$ cat src/rtl/isa_pkg.sv
// ISA constants shared by the instruction encoder and the control decoder:
// instruction formats, supported opcodes and the encoder state encoding.
package isa_pkg;

   typedef enum logic [1:0] {
      FMT_R    = 2'd0,
      FMT_I    = 2'd1,
      FMT_J    = 2'd2,
      FMT_RSVD = 2'd3
   } fmt_e;

   localparam logic [5:0] OP_RTYPE = 6'h00;
   localparam logic [5:0] OP_J     = 6'h02;
   localparam logic [5:0] OP_JAL   = 6'h03;
   localparam logic [5:0] OP_BEQ   = 6'h04;
   localparam logic [5:0] OP_BNE   = 6'h05;
   localparam logic [5:0] OP_ADDI  = 6'h08;
   localparam logic [5:0] OP_SLTI  = 6'h0A;
   localparam logic [5:0] OP_SLTIU = 6'h0B;
   localparam logic [5:0] OP_ANDI  = 6'h0C;
   localparam logic [5:0] OP_ORI   = 6'h0D;
   localparam logic [5:0] OP_XORI  = 6'h0E;
   localparam logic [5:0] OP_LUI   = 6'h0F;
   localparam logic [5:0] OP_LW    = 6'h23;
   localparam logic [5:0] OP_SW    = 6'h2B;

   typedef enum logic [1:0] {
      S_IDLE,
      S_RUN,
      S_FULL
   } state_e;

endpackage

$ cat src/rtl/instr_pack.sv
// Combinational packing of instruction fields into a 32-bit MIPS word, plus
// a flag saying whether the opcode is one the control decoder supports.
module instr_pack
   import isa_pkg::*;
(
   input  logic [1:0]  fmt,
   input  logic [5:0]  opcode,
   input  logic [4:0]  rs,
   input  logic [4:0]  rt,
   input  logic [4:0]  rd,
   input  logic [4:0]  shamt,
   input  logic [5:0]  funct,
   input  logic [15:0] imm,
   input  logic [25:0] target,
   output logic [31:0] word,
   output logic        legal
);

   always_comb begin
      // NOTE: every output gets a default first so no path through the case infers a latch.
      word  = 32'h0;
      legal = 1'b0;
      case (fmt_e'(fmt))
         FMT_R: begin
            word  = {OP_RTYPE, rs, rt, rd, shamt, funct};
            legal = (opcode == OP_RTYPE);
         end
         FMT_I: begin
            word  = {opcode, rs, rt, imm};
            legal = opcode inside {OP_BEQ, OP_BNE, OP_ADDI, OP_SLTI, OP_SLTIU, OP_ANDI,
                                   OP_ORI, OP_XORI, OP_LUI, OP_LW, OP_SW};
         end
         FMT_J: begin
            word  = {opcode, target};
            legal = opcode inside {OP_J, OP_JAL};
         end
         default: ;
      endcase
   end

endmodule

$ cat src/rtl/instr_encoder.sv
// Accepts instruction field bundles over valid/ready, encodes legal ones and
// writes them sequentially into instruction memory; illegal bundles are dropped.
module instr_encoder
   import isa_pkg::*;
#(
   parameter int ADDR_W    = 8,
   parameter int DEPTH     = 256,
   parameter int BASE_ADDR = 0
) (
   input  logic              clock,
   input  logic              reset,
   input  logic              start,
   input  logic              stop,
   input  logic              in_valid,
   output logic              in_ready,
   input  logic [1:0]        fmt,
   input  logic [5:0]        opcode,
   input  logic [4:0]        rs,
   input  logic [4:0]        rt,
   input  logic [4:0]        rd,
   input  logic [4:0]        shamt,
   input  logic [5:0]        funct,
   input  logic [15:0]       imm,
   input  logic [25:0]       target,
   output logic              imem_we,
   output logic [ADDR_W-1:0] imem_addr,
   output logic [31:0]       imem_wdata,
   output logic [ADDR_W:0]   word_count,
   output logic              illegal,
   output logic              full
);

   localparam logic [ADDR_W:0]   DEPTH_C = (ADDR_W+1)'(DEPTH);
   localparam logic [ADDR_W:0]   CNT_ONE = (ADDR_W+1)'(1);
   localparam logic [ADDR_W-1:0] ADR_ONE = ADDR_W'(1);
   localparam logic [ADDR_W-1:0] BASE_C  = ADDR_W'(BASE_ADDR);

   state_e              state_q, state_d;
   logic [ADDR_W-1:0]   addr_q, addr_d;
   logic [ADDR_W:0]     count_q, count_d;
   logic                illegal_q, illegal_d;
   logic                we_q, we_d;
   logic [31:0]         wdata_q, wdata_d;

   logic [31:0]         pack_word;
   logic                pack_legal;
   logic                accept;
   logic [ADDR_W:0]     words_before;
   logic                last_word;

   instr_pack u_pack (
      .fmt    (fmt),
      .opcode (opcode),
      .rs     (rs),
      .rt     (rt),
      .rd     (rd),
      .shamt  (shamt),
      .funct  (funct),
      .imm    (imm),
      .target (target),
      .word   (pack_word),
      .legal  (pack_legal)
   );

   always_comb begin
      accept       = in_valid & (state_q == S_RUN);
      // Words already accepted, counting a write still in flight this cycle.
      words_before = start ? '0 : count_q + {{ADDR_W{1'b0}}, we_q};
      last_word    = accept & pack_legal & ((words_before + CNT_ONE) == DEPTH_C);

      state_d   = state_q;
      addr_d    = addr_q;
      count_d   = count_q;
      illegal_d = illegal_q | (accept & ~pack_legal);
      we_d      = accept & pack_legal;
      wdata_d   = we_d ? pack_word : wdata_q;

      if (we_q) begin
         count_d = count_q + CNT_ONE;
         if (count_q != DEPTH_C - CNT_ONE) addr_d = addr_q + ADR_ONE;
      end

      case (state_q)
         S_RUN: begin
            if (stop)           state_d = S_IDLE;
            else if (last_word) state_d = S_FULL;
         end
         S_FULL: if (stop) state_d = S_IDLE;
         default: ;
      endcase

      // An in-flight write still lands at the old address; start only rewinds afterwards.
      if (start) begin
         state_d   = last_word ? S_FULL : S_RUN;
         addr_d    = BASE_C;
         count_d   = '0;
         illegal_d = 1'b0;
      end
   end

   always_ff @(posedge clock) begin
      // NOTE: sequential state uses non-blocking assignments so all flops update together.
      if (reset) begin
         state_q   <= S_IDLE;
         addr_q    <= '0;
         count_q   <= '0;
         illegal_q <= 1'b0;
         we_q      <= 1'b0;
         wdata_q   <= 32'h0;
      end else begin
         state_q   <= state_d;
         addr_q    <= addr_d;
         count_q   <= count_d;
         illegal_q <= illegal_d;
         we_q      <= we_d;
         wdata_q   <= wdata_d;
      end
   end

   assign in_ready   = (state_q == S_RUN);
   assign full       = (state_q == S_FULL);
   assign imem_we    = we_q;
   assign imem_addr  = addr_q;
   assign imem_wdata = wdata_q;
   assign word_count = count_q;
   assign illegal    = illegal_q;

endmodule

$ cat config.mk
export PLATFORM = asap7
export DESIGN_NAME = instr_encoder
export DESIGN_NICKNAME = d
export VERILOG_FILES = /design/src/rtl/isa_pkg.sv /design/src/rtl/instr_pack.sv /design/src/rtl/instr_encoder.sv
export SDC_FILE = /design/constraint.sdc
export NUM_CORES = 1
export LEC_CHECK = 0
export BUFFER_PORTS_ARGS = -buffer_cell BUFx2_ASAP7_75t_R
export CORE_MARGIN = 0.5
export CORE_UTILIZATION = 45
export CORNER = TC
export CTS_BUF_LIST = BUFx4_ASAP7_75t_R BUFx8_ASAP7_75t_R
export CTS_CLUSTER_SIZE = 16
export DETAILED_ROUTE_END_ITERATION = 7
export PLACE_DENSITY = 0.79
export SYNTH_ARGS = -nofsm -noshare
export SYNTH_HDL_FRONTEND = slang
export SYNTH_SLANG_ARGS = --single-unit
$ cat constraint.sdc
# times in ps, capacitances in fF
create_clock -name clock -period 330 [get_ports clock]
set_input_delay 16.5 -clock clock [delete_from_list [all_inputs] [get_ports clock]]
set_output_delay 16.5 -clock clock [all_outputs]
set_load 2 [all_outputs]
[After elaboration in Yosys (flattened, before gate mapping)]
Index checks and enable logic that the tools add are counted.
Storage, ports and cells
  register bits after elaboration: 53
  input port bits: 81
  word-level logic and storage cells: 54
Operators by class
  bitwise logic cells: 6
  reduce and logical (&&, ||, !) cells: 8
  add/subtract/negate cells: 4
  muxes and demuxes: 9
  equal/unequal tests: 21
Operator list (number)
  32-bit one-hot mux with 3 select lines: 1
  6-bit by 4-bit equality test with 1-bit output (second input constant): 7
  9-bit by 1-bit adder with 9-bit output (second input constant): 2
  6-bit by 2-bit equality test with 1-bit output (second input constant): 2
  6-bit by 3-bit equality test with 1-bit output (second input constant): 2
  6-bit equality test (second input constant): 2
  11-bit nonzero test: 1
  2-bit two-way mux: 5
  9-bit by 1-bit adder with 9-bit output: 1
  9-bit equality test (second input constant): 1
  9-bit two-way mux: 1
  9-bit by 8-bit != test with 1-bit output (second input constant): 1
  8-bit by 1-bit adder with 8-bit output (second input constant): 1
  6-bit zero test: 1
  1-bit bitwise AND: 4
  2-bit by 1-bit equality test with 1-bit output (second input constant): 2
  2-bit equality test (second input constant): 2
  4-bit by 3-bit != test with 1-bit output (second input constant): 1
  2-bit one-hot mux with 2 select lines: 1
  3-bit != test (second input constant): 1
  1-bit one-hot mux with 3 select lines: 1
  3-bit AND reduction: 1
  3-bit nonzero test: 1
  2-bit zero test: 1
  other kinds (5): 5

[Logic depth before layout (Yosys ltp)]
Gate-level depths: netlist of the first run.
  depth in word-level cells: 9
  depth in mapped cells: 7
  mapped depth without buffers: 5

[Modules after synthesis]
From an unflattened synthesis of the first run, not the netlist that was laid out.
Unflattened totals
  cell total of the unflattened synthesis: 344
  area, all modules: 41.640 um^2
Modules (own cells, without submodules)
  instr_encoder: cells each 254, area an instance 32.557 um^2, times used 1, seq. area each 15.455 um^2
  instr_pack: cells each 90, area an instance 9.083 um^2, times used 1, seq. area each 0.000 um^2

[Least setup slack after synthesis of the first run]
Ideal clock, no wire load.
  path kind: register -> register
  start: register count_q[4], in the netlist word_count[4]
  end: register addr_q[3], in the netlist imem_addr[3]
  setup slack: 65.0 ps
  buffers on the path: 0
  stages on the path, launching flop included: 6
  data arrival time: 247.7 ps
  library setup time: 17.3 ps
  data required time: 312.7 ps
  clock period less this slack: 265.0 ps
  cell sequence: DFFHQNx1 OR4x1 OR5x1 AND2x2 XNOR2x2 AND2x2
On the way
  word-level cells in the longest chain between the ends: 2
RTL lines
  start, declared: line instr_encoder.sv:40  | logic [ADDR_W:0] count_q, count_d;
  start signal, assigned: line instr_encoder.sv:113  | count_q <= count_d;
  9-bit by 8-bit != test with 1-bit output: line instr_encoder.sv:80  | if (count_q != DEPTH_C - CNT_ONE) addr_d = addr_q + ADR_ONE;
  2-bit AND reduction (no source line)
  end signal, assigned: line instr_encoder.sv:112  | addr_q <= addr_d;
  end, declared: line instr_encoder.sv:39  | logic [ADDR_W-1:0] addr_q, addr_d;
Every way passes these cells.
A chain may end at the register's enable or synchronous reset.

[Worst setup path in the final report of the first run]
  start: register count_q[4], in the netlist word_count[4]
  end: register state_q[1]
On the way
  word-level cells in the longest chain between the ends: 7
RTL lines
  9-bit by 1-bit adder with 9-bit output (*): line instr_encoder.sv:68  | words_before = start ? '0 : count_q + {{ADDR_W{1'b0}}, we_q};
  9-bit two-way mux (*): line instr_encoder.sv:68
  9-bit by 1-bit adder with 9-bit output (*): line instr_encoder.sv:69  | last_word = accept & pack_legal & ((words_before + CNT_ONE) == DEPTH_C);
  9-bit equality test (*): line instr_encoder.sv:69
  1-bit bitwise AND (*): line instr_encoder.sv:69
  4-bit by 3-bit != test with 1-bit output (no source line) / 2-bit two-way mux (equally long branches)
  3-bit AND reduction (no source line) / 2-bit two-way mux (equally long branches)
  end signal, assigned: line instr_encoder.sv:111  | state_q <= state_d;
  end, declared: line instr_encoder.sv:38  | state_e state_q, state_d;
Mark *: on every way between the ends. The rest lies on a longest branch, timed or not.

==> impl_summary.txt, run 1 <==
----------------------------------------------------
[Placed design]
  Pre-CTS worst setup slack ... 52.5 ps
  DP Wirelength ... 716 um
  Final weighted congestion of routability-driven global placement ... 0.549
  Count of buffers inserted at the top-level ports ... 133
  Placed cells ... 544

[Clock tree]
  Sinks on Clock Net ... 53
  Clock latency on the worst-skew pair ... 58 ps
  Number of clock buffers inserted by TritonCTS ... 5
  Clock-pin slew of the registers on the worst-case setup and hold paths ... 29 ps
  Maximum buffer depth of the clock tree ... 2
  Clock tree from TritonCTS ... built
  Maximum level of the CTS H-tree ... 2
  Root buffer selected by CTS ... BUFx4

[Die]
  Initial standard-cell utilization of the core ... 46.5%
  Top-Level Pins ... 134
  Die Ht ... 10.7 um
  Count of standard-cell rows ... 35
  Placeable core region ... 90.8 sq um
  Die area ... 114 sq um
  Die width ... 10.7 um

[Yosys]
  Unique cell type count in the Yosys netlist ... 25
  Cells after synthesis ... 353
  Area leader, netlist ... DFFHQNx1
  Synth area leaders ... DFFHQNx1, AO21x1, AO22x1
  Register area share after synthesis ... 36.6%
  Yosys top cell area share ... 36.6%
  Avg Synthesized Cell Area ... 0.120 sq um
  Flip-flop and latch count after synthesis ... 53
  Area of the mapped netlist ... 42.2 sq um
  YS warnings ... 1
  Post-Synthesis Net Count ... 434

[Worst hold path]
  Worst min path class ... in -> reg

[Critical path]
  Cell repeated most along the worst path ... OR4x1
  Data arrival time of the critical path ... 337 ps
  Type of the worst setup path ... reg -> reg
  Cells traversed along the worst timing path ... OR4x1 -> OR4x1 -> OR5x1 -> OR3x1 -> OAI21x1 -> BUFx2
  Category of the worst setup path capture point ... register
  Crit-path leading delay family ... simple AND/OR/NAND/NOR gates
  Buffers and inverters on the worst path ... 1
  Delay of the slowest cell on the worst path ... 73 ps
  Startpoint class of the critical path ... register
  Largest fanout on the critical path ... 6
  Req. time, crit path ... 377 ps
  Critical-path top delay cell ... DFFHQNx1

[Pwr]
  Total leakage power ... 51.5 nW
  Overall Power ... 0.339 mW
  Maximum resistive drop on vdd ... 2350 uV
  Power Dens Cells ... 6230 mW/mm^2

[Cells and area]
  Area occupied by multi-input gates ... 22.6 sq um
  Fill cells ... 527
  Fraction of layout cells with a size suffix above 1 ... 46.8%
  Count of inserted antenna diode cells ... 0
  Final Core Density ... 59.9%
  Net total in the final layout ... 570
  Area overhead of the layout relative to synthesis ... 28.9%
  Sequential standard cell area ... 15.5 sq um
  Number of non-filler instances in the completed layout ... 559

[Detailed routing]
  Vias after detailed routing ... 3,571
  DRT antenna net count ... 0
  Routed wire length on M3 ... 424 um
  Count of TritonRoute iterations in the first routing pass ... 4
  Number of vias per cell after detailed routing ... 6.39
  M4 wire length ... 96 um
  Total DRC errors in the routed layout ... 0
  WL/cell ... 1.62 um
  Initial detailed-routing violation count ... 100
  Wire length reported by the detailed router ... 903 um
  Wire length on M2 ... 346 um

[STA]
  Setup Skew ... 3.91 ps
  Achievable frequency ... 3450 MHz
  Endpoints failing setup ... 0
  Max transition margin ... 51.5%
  Fin worst setup slack ... 40.1 ps
  Fin crit period ... 290 ps
  Final count of hold timing violations ... 0
  Number of slew-limit violations in the final report ... 0
  Tightest Pin Transition ... 155 ps
  Period utilisation layout ... 87.8%
  RSZ-0062 raised after global routing ... no
  Setup TNS after final layout ... 0 ps

[Global routing]
  Largest net degree at the start of global routing ... 30
  Via count of the first global-routing pass ... 3,502
  GRT Overall Usage ... 9.72%
  First-pass GRT wire length ... 1.46 mm
  GRT Residual Overflow ... 0

[Job]
  Max cap viols ... 0

[Outcome]
  Outcome ... finished, final reports clean

----------------------------------------------------
-- state kept, by name, summed over array words and instances, names as in the netlist --
| register | count |
|---|---|
| imem_wdata | 32 |
| word_count | 9 |
| imem_addr | 8 |
| state_q | 2 |
| illegal | 1 |
| imem_we | 1 |
-- metrics by stage --
| stage | hold slack, ps | instance area (sq um) |
|---|---|---|
| after CTS | 0.164 | 54.4 |
| final | 1.31 | 54.4 |
| after global placement | 46.2 | 53.2 |
| after global routing | 1.13 | 54.4 |
| after floorplan | 26.4 | 42.2 |
| after detailed placement | 45.5 | 53.2 |
-- what timing repair did --
item	in CTS	in global routing
hold endpoints to repair	6	0
setup buffers	0	0
hold buffers	8	0
gates resized for setup	0	0
-- synth_stat cells --
cell type  number
OR4x1           4
XOR2x2          1
AOI211x1        2
NAND2x2         1
DFFHQNx1       53
INVx1          62
AND2x2         26
OR2x2           4
OR5x1           3
BUFx3           1
OAI21x1         1
NOR2x1          7
AO21x1         50
OA21x2          5
OA211x2        28
AND3x1         15
AO211x2         1
NOR3x1          2
NAND2x1        12
OR3x1          15
AND4x1          1
XNOR2x2         7
AO22x1         26
BUFx2          19
AOI21x1         7
-- metal layers --
metal	share of wire, %	GRT usage (%)	up-vias
M7	0	0	-
M6	0	0	0
M5	4.0	2.77	2
M4	11	4.40	67
M3	47	19.2	233
M2	38	21.0	1794
M1	-	-	1475
-- cell usage in the layout, fill, tap and decap left out, drive strengths merged, types with 2 or more instances in the layout --
cell and count:
AOI211 2, NAND2 13, INV 64, OR4 4, AO22 26, NOR3 2, OR5 3, XNOR2 7
AO21 50, AND2 26, OA211 28, OR3 15, AOI21 7, BUF 154, DFFHQN 53, OA21 5
OR2 4, AND3 15, NOR2 7
-- cells by family (layout without fill, tap and decap cells) --
family | after synthesis | count (layout) | synth area share, %
flops | 53 | 53 | 36.6
compound gates | 120 | 120 | 31.0
xor+xnor | 8 | 8 | 3.04
simple gates | 90 | 90 | 19.5
buf+inv | 82 | 218 | 9.91
-- worst reg2reg max path, stage by stage (launching register included) --
cell and delay [ps]:
DFFHQNx1 73, OR4x1 47, OR4x1 40, OR5x1 49
OR3x1 36, OAI21x1 15, BUFx2 19
-- where the power goes --
part,internal [mW],leakage [nW],switching [mW],total [mW]
clock network,0.0299,0.725,0.0590,0.0888
registers,0.190,11.6,0.000668,0.191
logic,0.0322,39.2,0.0269,0.0592
total,0.253,51.5,0.0866,0.339
-- area by class of cell --
type	instances	share of cell area [%]
clock buffers	5	0.938
inverters	62	4.98
clock inverters	2	0.241
multi-input cells	218	41.5
repair buffers	149	20.2
flip-flops and latches	53	28.4
well taps	70	3.75
-- path summary, 6_finish.rpt --
kind / endpoint / from / slack, ps / cells past startpoint
worst max-delay path: state_q[1] / word_count[4] / 40 / 6
worst min-delay path: illegal / opcode[4] / 1 / 4
worst max register to register: state_q[1] / word_count[4] / 40 / 6
worst min register to register: illegal / illegal / 55 / 1
Power figures use the tool's default switching activity.
==> run 2, diff against run 1 <==
--- a/config.mk
+++ b/config.mk
@@ -6,13 +6,15 @@
 export NUM_CORES = 1
 export LEC_CHECK = 0
 export BUFFER_PORTS_ARGS = -buffer_cell BUFx2_ASAP7_75t_R
-export CORE_MARGIN = 0.5
-export CORE_UTILIZATION = 45
+export CELL_PAD_IN_SITES_DETAIL_PLACEMENT = 2
+export CELL_PAD_IN_SITES_GLOBAL_PLACEMENT = 2
+export CORE_MARGIN = 2.5
+export CORE_UTILIZATION = 30
 export CORNER = TC
 export CTS_BUF_LIST = BUFx4_ASAP7_75t_R BUFx8_ASAP7_75t_R
 export CTS_CLUSTER_SIZE = 16
 export DETAILED_ROUTE_END_ITERATION = 7
-export PLACE_DENSITY = 0.79
+export PLACE_DENSITY = 0.87
 export SYNTH_ARGS = -nofsm -noshare
 export SYNTH_HDL_FRONTEND = slang
 export SYNTH_SLANG_ARGS = --single-unit
==> run 2 against run 1 <==
Core utilization is 20 points lower. Largest power group unchanged. First-iteration DRC count is 4.0% higher. Combinational power is 3% higher. Final area is 1.8% higher. Power is 4.3% higher.
==> impl_summary.txt, run 2 (same netlist as run 1, synthesis figures left out) <==
----------------------------------------------------
[Outcome]
  Outcome ... finished, final reports clean

[Critical path]
  Source of the worst register-to-register timing path ... word_count[4]
  Largest fanout on the critical path ... 6
  Startpoint class of the critical path ... register
  Reg-to-Reg End ... state_q[1]
  Minimum setup slack among reg-to-reg paths ... 39 ps
  Data arrival time of the critical path ... 339 ps
  Category of the worst setup path capture point ... register
  Req. time, crit path ... 378 ps
  Reg2Reg Depth ... 6
  Type of the worst setup path ... reg -> reg

[Detailed routing]
  Wire length on M2 ... 450 um
  M4 wire length ... 269 um
  Vias after detailed routing ... 3,595
  Total DRC errors in the routed layout ... 0
  WL/cell ... 2.34 um
  Number of vias per cell after detailed routing ... 6.21
  Routed wire length on M3 ... 533 um
  Initial detailed-routing violation count ... 104
  Count of TritonRoute iterations in the first routing pass ... 3
  Wire length reported by the detailed router ... 1.36 mm
  Highest Signal Layer ... M5
  DRT antenna net count ... 0

[Job]
  Max cap viols ... 0

[Die]
  Die area ... 284 sq um
  Top-Level Pins ... 134
  Count of standard-cell rows ... 43
  Die width ... 16.9 um
  Die Ht ... 16.9 um
  Initial standard-cell utilization of the core ... 30.8%
  Placeable core region ... 137 sq um

[STA]
  Setup Skew ... 3.35 ps
  Final count of hold timing violations ... 0
  Fin worst setup slack ... 38.7 ps
  Period utilisation layout ... 88.3%
  Fin crit period ... 291 ps
  RSZ-0062 raised after global routing ... no
  Endpoints failing setup ... 0
  Tightest Pin Transition ... 161 ps
  Achievable frequency ... 3430 MHz
  Max transition margin ... 49.6%
  Number of slew-limit violations in the final report ... 0
  Setup TNS after final layout ... 0 ps

[Cells and area]
  Fill cells ... 922
  Cell area after layout ... 55.4 sq um
  Net total in the final layout ... 573
  Largest register FFs ... 32
  Area overhead of the layout relative to synthesis ... 31.1%
  Final Core Density ... 40.3%
  Leading cell type in the layout, fill and taps excluded ... BUFx2
  Count of inserted antenna diode cells ... 0
  Fraction of layout cells with a size suffix above 1 ... 47.3%
  Top library cells by usage in the layout, fill and taps aside ... BUFx2, INVx1, DFFHQNx1

[Clock tree]
  Clock tree from TritonCTS ... built
  Root buffer selected by CTS ... BUFx4
  Setup repair bufs after CTS ... 0
  Clock latency on the worst-skew pair ... 59 ps
  Maximum buffer depth of the clock tree ... 2
  Number of clock buffers inserted by TritonCTS ... 5
  PostCTS Resize Cnt ... 0
  Clock-pin slew of the registers on the worst-case setup and hold paths ... 29 ps
  Sinks on Clock Net ... 53
  Maximum level of the CTS H-tree ... 2
  Number of hold buffers added after cts ... 10

[Worst hold path]
  Worst min path class ... in -> reg
  Launch instance of the worst min-delay path ... opcode[5]
  Worst hold path depth ... 4
  Hold Path End ... imem_wdata[31]

[Pwr]
  Maximum resistive drop on vdd ... 2370 uV
  Power Dens Cells ... 6380 mW/mm^2
  Total leakage power ... 52.2 nW

[Placed design]
  Post-Place Cell Area ... 53.8 sq um
  Final weighted congestion of routability-driven global placement ... 0.531
  Count of buffers inserted at the top-level ports ... 133
  Pre-CTS worst setup slack ... 35.0 ps
  DP Wirelength ... 1.15 mm

[Global routing]
  GRT Residual Overflow ... 0
  First-pass GRT wire length ... 2.05 mm
  GRT Overall Usage ... 5.73%
  Largest net degree at the start of global routing ... 30
  Via count of the first global-routing pass ... 3,891

----------------------------------------------------
-- run 2: cell types whose count changed in the layout (fill, tap and decap cells not counted), sizes merged --
cell  previous run  this run
BUF            154       158
-- run 2: worst max path at each step --
stage                     slack, ps     startpoint  cells past startpoint        endpoint
after floorplan                  65  word_count[4]                      5    imem_addr[3]
after global placement           37         fmt[0]                      8  imem_wdata[10]
after detailed placement         35         fmt[0]                      8   imem_wdata[9]
after CTS                        39  word_count[4]                      6      state_q[1]
after global routing             28  word_count[4]                      6      state_q[1]
final                            39  word_count[4]                      6      state_q[1]
-- run 2: worst max-delay path, cell delays in order (launching register included) --
cell and delay (ps):
DFFHQNx1 73, OR4x1 47, OR4x1 38, OR5x1 49
OR3x1 37, OAI21x1 16, BUFx2 20
-- run 2: where the power goes --
group,switching (mW),internal [mW],total (mW)
combinational,0.0278,0.0331,0.0609
sequential,0.000686,0.190,0.191
clock,0.0610,0.0405,0.102
total,0.0895,0.264,0.354
-- run 2: area by class of cell --
cell class	instances	area, sq um	share of cell area, %
clock buffers	6	0.685	1.24
clock inverters	2	0.160	0.290
inverters	62	2.71	4.90
multi-input cells	218	22.6	40.8
flip-flops and latches	53	15.5	27.9
well taps	86	2.51	4.53
repair buffers	152	11.3	20.3
-- run 2: metal layers --
layer,vias to the layer above,track usage [%]
M1,1482,-
M2,1840,9.64
M3,205,10.0
M4,68,6.28
M5,0,2.64
M6,0,0
M7,-,0
-- run 2: metrics by stage --
step                      std cells  hold WS (ps)  total power [mW]
after detailed placement        561          46.6             0.260
after floorplan                 353          26.4             0.236
final                           579         0.595             0.354
after CTS                       579         0.308             0.357
after global routing            579         0.451             0.364
after global placement          561          45.6             0.259
==> run 3, diff against run 2 <==
--- a/config.mk
+++ b/config.mk
@@ -6,10 +6,10 @@
 export NUM_CORES = 1
 export LEC_CHECK = 0
 export BUFFER_PORTS_ARGS = -buffer_cell BUFx2_ASAP7_75t_R
-export CELL_PAD_IN_SITES_DETAIL_PLACEMENT = 2
-export CELL_PAD_IN_SITES_GLOBAL_PLACEMENT = 2
+export CELL_PAD_IN_SITES_DETAIL_PLACEMENT = 1
+export CELL_PAD_IN_SITES_GLOBAL_PLACEMENT = 1
 export CORE_MARGIN = 2.5
-export CORE_UTILIZATION = 30
+export CORE_UTILIZATION = 38
 export CORNER = TC
 export CTS_BUF_LIST = BUFx4_ASAP7_75t_R BUFx8_ASAP7_75t_R
 export CTS_CLUSTER_SIZE = 16
==> run 3 against run 2 <==
Clock power fell by 9%. Maximum frequency rose by 1.2%. Core utilization rose by 11 points. Critical path type unchanged. Wire length fell by 6.9%. Highest routed layer unchanged.
==> impl_summary.txt, run 3 (same netlist as run 1, synthesis figures left out) <==
----------------------------------------------------
[Critical path]
  Startpoint class of the critical path ... register
  Type of the worst setup path ... reg -> reg
  Req. time, crit path ... 379 ps
  Category of the worst setup path capture point ... register
  Data arrival time of the critical path ... 336 ps
  Largest fanout on the critical path ... 6

[Global routing]
  Via count of the first global-routing pass ... 3,627
  GRT Overall Usage ... 6.11%
  First-pass GRT wire length ... 1.92 mm
  GRT Residual Overflow ... 0
  Largest net degree at the start of global routing ... 30

[Cells and area]
  Number of non-filler instances in the completed layout ... 567
  Fill cells ... 819
  Top library cells by usage in the layout, fill and taps aside ... BUFx2, INVx1, DFFHQNx1
  Fraction of layout cells with a size suffix above 1 ... 47.0%
  Largest register FFs ... 32
  Net total in the final layout ... 571
  Count of inserted antenna diode cells ... 0
  Final Core Density ... 51.0%
  Area overhead of the layout relative to synthesis ... 29.7%
  Leading cell type in the layout, fill and taps excluded ... BUFx2
  Cell area after layout ... 54.8 sq um

[Clock tree]
  PostCTS Resize Cnt ... 0
  Clock-pin slew of the registers on the worst-case setup and hold paths ... 29 ps
  Maximum buffer depth of the clock tree ... 2
  Clock latency on the worst-skew pair ... 59 ps
  Sinks on Clock Net ... 53
  Number of clock buffers inserted by TritonCTS ... 5
  Clock tree from TritonCTS ... built
  Root buffer selected by CTS ... BUFx4
  Maximum level of the CTS H-tree ... 2

[Detailed routing]
  Total DRC errors in the routed layout ... 0
  Count of TritonRoute iterations in the first routing pass ... 4
  Wire length reported by the detailed router ... 1.26 mm
  WL/cell ... 2.22 um
  Number of vias per cell after detailed routing ... 6.37
  DRT antenna net count ... 0
  Initial detailed-routing violation count ... 61
  Vias after detailed routing ... 3,611

[Placed design]
  Count of buffers inserted at the top-level ports ... 133
  Post-Place Cell Area ... 53.3 sq um
  Placed cells ... 549
  DP Wirelength ... 1.06 mm
  Pre-CTS worst setup slack ... 49.4 ps
  Final weighted congestion of routability-driven global placement ... 0.541

[STA]
  Fin crit period ... 288 ps
  Setup TNS after final layout ... 0 ps
  Final worst hold slack ... 0.875 ps
  Period utilisation layout ... 87.2%
  Number of slew-limit violations in the final report ... 0
  Tightest Pin Transition ... 165 ps
  Fin worst setup slack ... 42.3 ps
  Final count of hold timing violations ... 0
  Max transition margin ... 48.3%
  Endpoints failing setup ... 0
  Setup Skew ... 3.44 ps
  Achievable frequency ... 3480 MHz
  RSZ-0062 raised after global routing ... no

[Pwr]
  Overall Power ... 0.344 mW
  Total leakage power ... 51.7 nW
  Maximum resistive drop on vdd ... 2690 uV
  Power Dens Cells ... 6280 mW/mm^2

[Die]
  Top-Level Pins ... 134
  Die Ht ... 15.5 um
  Initial standard-cell utilization of the core ... 39.3%
  Die area ... 242 sq um
  Count of standard-cell rows ... 38
  Placeable core region ... 107 sq um
  Die width ... 15.5 um

[Outcome]
  Outcome ... finished, final reports clean

[Worst hold path]
  Worst min path class ... in -> reg

[Job]
  Max cap viols ... 0

----------------------------------------------------
run 3: final timing paths:
kind	start	to	slack, ps	depth (start not counted)
setup / recovery	word_count[4]	state_q[1]	42	6
setup reg to reg	word_count[4]	state_q[1]	42	6
hold reg to reg	illegal	illegal	53	1
hold / removal	opcode[5]	imem_wdata[31]	0.9	4
run 3: timing repair:
item / CTS / global route
hold endpoints to repair: 8 / 0
setup buffers: 0 / 0
hold buffers: 10 / 0
run 3: final cells by class:
type | count | area, sq um | share of cell area, %
timing repair buffer | 150 | 11.1 | 20.3
clock buffer | 5 | 0.510 | 0.931
inverter | 62 | 2.71 | 4.95
tap | 76 | 2.22 | 4.04
clock inverter | 3 | 0.204 | 0.373
sequential | 53 | 15.5 | 28.2
multi-input combinational | 218 | 22.6 | 41.2
run 3: power breakdown:
group	internal [mW]	switching, mW
combinational	0.0325	0.0273
clock	0.0311	0.0622
sequential	0.190	0.000716
run 3: critical path, cell delays in order, from the launching register on:
cell	delay, ps
DFFHQNx1	73
OR4x1	46
OR4x1	39
OR5x1	49
OR3x1	36
OAI21x1	15
BUFx2	20
run 3: layer usage:
| metal | up-vias | global-route usage, % | routed length (um) |
|---|---|---|---|
| M7 | - | 0 | 0 |
| M6 | 0 | 0 | 0 |
| M5 | 0 | 3.02 | 98 |
| M4 | 73 | 5.38 | 212 |
| M3 | 215 | 10.8 | 527 |
| M2 | 1845 | 11.2 | 422 |
| M1 | 1478 | - | - |
